`config.mk`:
```
export PLATFORM = asap7
export DESIGN_NAME = safe_lockout_ctrl
export DESIGN_NICKNAME = d
export VERILOG_FILES = /design/src/rtl/safe_pkg.sv /design/src/rtl/safe_timer.sv /design/src/rtl/safe_lockout_ctrl.sv
export SDC_FILE = /design/constraint.sdc
export NUM_CORES = 1
export LEC_CHECK = 0
export BUFFER_PORTS_ARGS = -buffer_cell BUFx3_ASAP7_75t_R
export CAP_MARGIN = 20
export CORE_UTILIZATION = 60
export CORNER = WC
export CTS_BUF_LIST = BUFx4_ASAP7_75t_R
export DETAILED_ROUTE_END_ITERATION = 6
export PLACE_DENSITY = 0.93
export RECOVER_POWER = 50
export SKIP_LAST_GASP = 1
export SLEW_MARGIN = 20
export SYNTH_ARGS = -nofsm -noshare
export SYNTH_HDL_FRONTEND = slang
export SYNTH_SLANG_ARGS = --single-unit
```
`constraint.sdc`:
```
# times in ps, capacitances in fF
create_clock -name clk -period 687 [get_ports clk]
set_clock_uncertainty 20 [all_clocks]
set_input_delay 34.35 -clock clk [delete_from_list [all_inputs] [get_ports clk]]
set_output_delay 34.35 -clock clk [all_outputs]
set_load 2 [all_outputs]
```
`src/rtl/safe_pkg.sv`:
```
// Shared types and parameter defaults for the safe lockout controller.
package safe_pkg;
  typedef enum logic [1:0] {
    LOCKED    = 2'd0,
    UNLOCKED  = 2'd1,
    DOOR_AJAR = 2'd2,
    LOCKOUT   = 2'd3
  } lock_state_t;

  localparam logic [15:0] DEF_UNLOCK_CYCLES  = 16'd1000;
  localparam logic [15:0] DEF_LOCKOUT_CYCLES = 16'd5000;
  localparam logic [1:0]  DEF_MAX_FAILS      = 2'd3;
endpackage

```
`src/rtl/safe_timer.sv`:
```
// 16-bit saturating down-counter for the unlock and lockout windows.
module safe_timer (
  input  logic        clk,
  input  logic        rst,
  input  logic        load,
  input  logic [15:0] load_val,
  input  logic        en,
  output logic        zero
);
  logic [15:0] r_cnt;

  always_ff @(posedge clk) begin
    if (rst)                     r_cnt <= '0;
    else if (load)               r_cnt <= load_val;
    else if (en && r_cnt != '0)  r_cnt <= r_cnt - 16'd1;
  end

  // Flags the final cycle of a window: a loaded count of N yields exactly N cycles.
  assign zero = (r_cnt <= 16'd1);
endmodule

```
`src/rtl/safe_lockout_ctrl.sv`:
```
// Lock state machine: unlock window, door-ajar hold, and failed-attempt lockout.
module safe_lockout_ctrl
  import safe_pkg::*;
#(
  parameter logic [15:0] UNLOCK_CYCLES  = DEF_UNLOCK_CYCLES,
  parameter logic [15:0] LOCKOUT_CYCLES = DEF_LOCKOUT_CYCLES,
  parameter logic [1:0]  MAX_FAILS      = DEF_MAX_FAILS
) (
  input  logic       clk,
  input  logic       rst,
  input  logic       res_val,
  input  logic       res_ok,
  input  logic       door_closed,
  input  logic       relock_req,
  output logic       accept_en,
  output logic       unlock,
  output logic       locked_out,
  output logic       ajar,
  output logic [1:0] fail_cnt
);
  lock_state_t r_state, w_state_nxt;
  logic [1:0]  r_fail, w_fail_nxt;
  logic [2:0]  w_fail_inc;
  logic        w_load, w_en, w_zero;
  logic [15:0] w_load_val;

  safe_timer u_timer (
    .clk      (clk),
    .rst      (rst),
    .load     (w_load),
    .load_val (w_load_val),
    .en       (w_en),
    .zero     (w_zero)
  );

  always_ff @(posedge clk) begin
    if (rst) begin
      r_state <= LOCKED;
      r_fail  <= '0;
    end else begin
      r_state <= w_state_nxt;
      r_fail  <= w_fail_nxt;
    end
  end

  // Widened so MAX_FAILS=3 compares without overflow.
  assign w_fail_inc = {1'b0, r_fail} + 3'd1;
  assign w_en       = (r_state == UNLOCKED) || (r_state == LOCKOUT);

  always_comb begin
    w_state_nxt = r_state;
    w_fail_nxt  = r_fail;
    w_load      = 1'b0;
    w_load_val  = '0;
    case (r_state)
      LOCKED: begin
        if (res_val) begin
          if (res_ok) begin
            w_state_nxt = UNLOCKED;
            w_load      = 1'b1;
            w_load_val  = UNLOCK_CYCLES;
            w_fail_nxt  = '0;
          end else if (w_fail_inc >= {1'b0, MAX_FAILS}) begin
            w_state_nxt = LOCKOUT;
            w_load      = 1'b1;
            w_load_val  = LOCKOUT_CYCLES;
            w_fail_nxt  = MAX_FAILS;
          end else begin
            w_fail_nxt  = w_fail_inc[1:0];
          end
        end
      end
      UNLOCKED: begin
        if (relock_req || w_zero) w_state_nxt = door_closed ? LOCKED : DOOR_AJAR;
      end
      DOOR_AJAR: begin
        if (door_closed) w_state_nxt = LOCKED;
      end
      LOCKOUT: begin
        if (w_zero) begin
          w_state_nxt = LOCKED;
          w_fail_nxt  = '0;
        end
      end
      default: begin
        w_state_nxt = LOCKED;
        w_fail_nxt  = '0;
      end
    endcase
  end

  assign accept_en  = (r_state == LOCKED);
  assign unlock     = (r_state == UNLOCKED);
  assign ajar       = (r_state == DOOR_AJAR);
  assign locked_out = (r_state == LOCKOUT);
  assign fail_cnt   = r_fail;
endmodule

```
## After elaboration in Yosys (flattened, before gate mapping)

Index checks and enable logic that the tools add are counted.
Widths: inputs -> output; s select.

| word-level totals | value |
|---|---|
| register bits after elaboration | 20 |
| bits of input ports | 6 |
| output and inout bits | 6 |

| operators by class | value |
|---|---|
| add/sub/neg operators | 2 |
| magnitude comparators | 2 |
| equal/unequal tests | 8 |
| mux-type cells | 22 |
| reductions and logical operators | 9 |

Operators by type and width:

| operator | number |
|---|---|
| $mux 13 | 4 |
| $mux 16 | 2 |
| $mux 2 | 10 |
| $le 16x1->1 const B | 1 |
| $reduce_bool 16->1 | 1 |
| $sub 16x1->16 const B | 1 |
| $pmux 2 s4 | 1 |
| $reduce_and 5->1 | 1 |
| $eq 2x2->1 const B | 2 |
| $mux 1 | 4 |
| $ne 2x1->1 const B | 2 |
| $ne 2x2->1 const B | 2 |
| $pmux 2 s2 | 1 |
| $reduce_bool 2->1 | 2 |
| $add 2x1->3 const B | 1 |
| $ge 3x2->1 const B | 1 |
| $ne 3x2->1 const B | 1 |
| $reduce_and 3->1 | 1 |
| $eq 2x1->1 const B | 1 |
| $logic_not 2->1 | 1 |
| $logic_or 1x1->1 | 2 |
| $logic_and 1x1->1 | 1 |

## Depth between registers and ports, before layout

| depth | value |
|---|---|
| word-level depth | 7 |
| gate-level depth with buffers | 7 |

## Hierarchy

A second synthesis with hierarchy kept.

| unflattened totals | value |
|---|---|
| cells, all modules | 179 |
| area, all modules | 21.812 µm² |

Modules (own cells, without submodules):

| module | times used | cells each | area each (µm²) | sequential area each (µm²) |
|---|---|---|---|---|
| safe_timer | 1 | 133 | 16.650 | 4.666 |
| safe_lockout_ctrl | 1 | 46 | 5.161 | 1.166 |

## Worst setup path after synthesis

OpenSTA, ideal clock, no wires.

| path | value |
|---|---|
| kind | register to register |
| start | register u_timer.r_cnt[0] |
| end | register u_timer.r_cnt[5] |
| data arrival time | 396.9 ps |
| slack | 240.2 ps |
| stages on the path, launching flop included | 8 |
| clock period less this slack | 446.8 ps |
| cell sequence | DFFHQNx1 -> AND4x1 -> BUFx6f -> AND4x2 -> BUFx6f -> OAI21x1 -> OA211x2 -> AOI211x1 |

| on the way | value |
|---|---|
| longest elaborated chain between the ends | 3 |
| elaborated cells on any way between the ends | 6 |

Ends and longest elaborated chain:

| item | line | RTL |
|---|---|---|
| from (decl) | safe_timer.sv:10 | `logic [15:0] r_cnt;` |
| from (signal assigned) | safe_timer.sv:14 | `else if (load) r_cnt <= load_val;` |
| from (signal assigned) | safe_timer.sv:15 | `else if (en && r_cnt != '0) r_cnt <= r_cnt - 16'd1;` |
| $sub 16x1->16 or $reduce_bool 16->1 (tied branches) | safe_timer.sv:15 |  |
| $mux 16 or $logic_and 1x1->1 (tied branches) | safe_timer.sv:15 |  |
| $mux 16 or $reduce_bool 2->1 (tied branches) | -- |  |

Parallel ways exist; a longest one is shown, timed or not. The select of a mux whose other input is x is not followed.
A chain may end at the register's enable or synchronous reset.

## Final worst setup path

Ends and elaborated chain as after synthesis.

==> impl_metrics.env <==
export IMPL_status="complete, no violations"
export IMPL_min_period_over_period_pct=75.0
export IMPL_combinationalPowerShare_pct=39.0
export IMPL_route_antenna_remaining_nets=0
export IMPL_rows=19
export IMPL_endpoint_kind="register"
export IMPL_grt_total_usage_pct=7.09
export IMPL_ctsLongestPathBuffers=2
export IMPL_min_delay_start="res_ok"
export IMPL_p_seq_share_pct=42.8
export IMPL_drive_above_1_share_pct=37.8
export IMPL_vias=1256
export IMPL_gp_congestion=0.474
export IMPL_powerDensity_nw_per_um2=4260
export IMPL_drc=0
export IMPL_intPower_mw=0.0547
export IMPL_postCtsHoldBufs=4
export IMPL_slew_headroom_pct=33.8
export IMPL_synth_distinct_cells=32
export IMPL_rsz0062_at_grt="no"
export IMPL_final_max_slew_viol_count=0
export IMPL_port_buffers=11
export IMPL_max_freq_ghz=1.94
export IMPL_postCtsSetupBuffers=0
export IMPL_tns_ps=0
export IMPL_switching_share_pct=33.4
export IMPL_synth_fp_nets=145
export IMPL_critPathMaxStageDelay_ps=108
export IMPL_cp_common_cell="AND4x1"
export IMPL_rr_startpoint="u_timer.r_cnt[0]$_SDFFE_PP0P_"
export IMPL_cellLeakagePower_nw=233
export IMPL_switchingPower_mw=0.0276
export IMPL_postSynthRegisterBits=20
export IMPL_critical_path_cell_chain="AND4x1 > AND4x1 > OAI21x1 > OA211x2 > AOI211x1"
export IMPL_final_cell_mix="DFFHQNx1 (20), INVx1 (16), AND3x1 (11)"
export IMPL_diodes=0
export IMPL_syn_inst=139
export IMPL_required_ps=720
export IMPL_gr_total_overflow=0
export IMPL_synth_cell_area_um2=17.9
export IMPL_ir_worst_vdd_v=0.00272
export IMPL_cts_resized=0
export IMPL_worstMarginPinSlew_ps=212
export IMPL_path_max_fanout=11
export IMPL_synth_ff_type="DFFHQNx1"
export IMPL_numClockSinks=20
export IMPL_drtPass1Iterations=3
export IMPL_criticalPathCategory="register to register"
export IMPL_cp_start_kind="register"
export IMPL_synth_warnings=1
export IMPL_drtIter0Drc=39
export IMPL_wire_per_inst_um=1.64
export IMPL_arrival_ps=549
export IMPL_hpwl_um=224
export IMPL_hold_path_class="input port to register"
export IMPL_grt_pass1_wl_um=520
export IMPL_path_buf_inv=0
export IMPL_layout_min_cycle_time_ps=515
export IMPL_wl_um=305
export IMPL_grt_pass1_vias=1199
export IMPL_syn_avg_cell_area_um2=0.129
export IMPL_fp_dieArea_um2=55.8
export IMPL_clock_power_share_pct=18.2
export IMPL_ios=12
export IMPL_grt_start_max_net_pins=19
export IMPL_cts_tree="built"
export IMPL_fin_nets=155
export IMPL_clk_latency_ps=76
export IMPL_clock_root_buffer="BUFx4"
export IMPL_final_common_cell="DFFHQNx1"
export IMPL_via_per_inst=6.75
export IMPL_max_cap_viol_count=0
export IMPL_async_flop_share_pct=0
export IMPL_area_growth_pct=7.96
export IMPL_cts_clk_slew_worst_paths_ps=35
export IMPL_design_power_total_mw=0.0825
export IMPL_path_delay_family="simple AND/OR/NAND/NOR gates"
export IMPL_die_width_um=7.47
export IMPL_seq_area_frac_synth_pct=32.5
export IMPL_die_y_um=7.47
export IMPL_start_util_pct=64.8
export IMPL_hold_viol=0
export IMPL_setup_viol=0
export IMPL_cpMaxStageDelayCell="DFFHQNx1"
export IMPL_cp_startpoint="u_timer.r_cnt[0]$_SDFFE_PP0P_"
export IMPL_numCtsBuffers=3
export IMPL_core_um2=27.7
export IMPL_h_tree_depth=1
==> layout make-up <==
| type | instances | area (µm²) |
|---|---|---|
| Sequential cell | 20 | 5.83 |
| Inverter | 16 | 0.700 |
| Multi-Input combinational cell | 93 | 10.2 |
| Timing Repair Buffer | 15 | 1.18 |
| Tap cell | 38 | 1.11 |
| Clock inverter | 1 | 0.0583 |
| Clock buffer | 3 | 0.306 |
| Fill cell | 142 | 8.33 |
==> path summary, 6_finish.rpt <==
kind / to / slack, ps / depth (start not counted)
max reg2reg: u_timer.r_cnt[5]$_SDFFE_PP0P_ / 172 / 5
min: fail_cnt[1]$_SDFFE_PP0P_ / 5 / 4
min reg2reg: u_timer.r_cnt[15]$_SDFFE_PP0P_ / 76 / 2
max: u_timer.r_cnt[5]$_SDFFE_PP0P_ / 172 / 5
==> kinds of logic (layout without fill, tap and decap cells) <==
kind of cell,after synthesis,after routing,synth area share [%]
flops,20,20,32.5
xor+xnor,9,9,8.04
compound gates,33,33,21.6
simple gates,51,51,27.9
buf+inv,26,35,9.99
==> cell usage after synthesis (3+ instances only) <==
master	n	area share [%]
BUFx6f	4	3.2
AND4x2	5	3.2
OA21x2	9	5.1
XOR2x2	5	4.5
OR4x1	4	2.3
OR3x1	5	2.4
OAI21x1	4	2.6
NAND2x1	8	3.9
BUFx2	3	1.2
OA211x2	3	1.9
AND2x2	7	3.4
XNOR2x2	4	3.6
DFFHQNx1	20	32
AND4x1	3	1.7
AO21x1	8	3.9
INVx1	16	3.9
AOI21x1	3	1.9
AND3x1	10	4.9
NOR2x1	3	1.5
==> routing by layer <==
| metal | global-route usage [%] | wire length, µm | part of all wire (%) | vias to the layer above |
|---|---|---|---|---|
| M1 | - | - | - | 500 |
| M2 | 15.3 | 112 | 37 | 664 |
| M3 | 14.4 | 149 | 49 | 79 |
| M4 | 2.61 | 31 | 10 | 13 |
| M5 | 2.22 | 11 | 3.6 | 0 |
| M6 | 0 | 0 | 0 | 0 |
| M7 | 0 | 0 | 0 | - |
==> flip-flops by register name, indices dropped and copies added (netlist names) <==
signal,count
fail_cnt,2
r_state,2
u_timer.r_cnt,16
==> tightest hold or removal path: cells and delay by family <==
family	cells	cell delay, ps
AO/OA/AOI/OAI	1	15
AND/OR/NAND/NOR	1	24
buffers and inverters	2	50
==> power groups by stage <==
stage | logic (mW) | registers (mW) | clock network [mW]
2_1_floorplan | 0.0327 | 0.0352 | 0
3_3_place_gp | 0.0316 | 0.0363 | 0
3_5_place_dp | 0.0321 | 0.0364 | 0
4_1_cts | 0.0325 | 0.0353 | 0.0152
5_1_grt | 0.0334 | 0.0356 | 0.0160
6_report | 0.0322 | 0.0353 | 0.0150
==> per-stage QoR <==
stage / std cells / worst slack [ps] / instance area [µm²] / util (%) / hold slack, ps
after floorplan: 139 / 240 / 17.9 / - / 39.1
after global placement: 178 / 211 / 18.9 / 68.3 / 43.6
after detailed placement: 178 / 203 / 18.9 / 68.3 / 43.7
after CTS: 186 / 197 / 19.6 / 70.7 / 2.38
after global routing: 186 / 158 / 19.4 / 69.9 / 4.80
final: 186 / 172 / 19.4 / 69.9 / 4.89
Power figures use the tool's default switching activity.
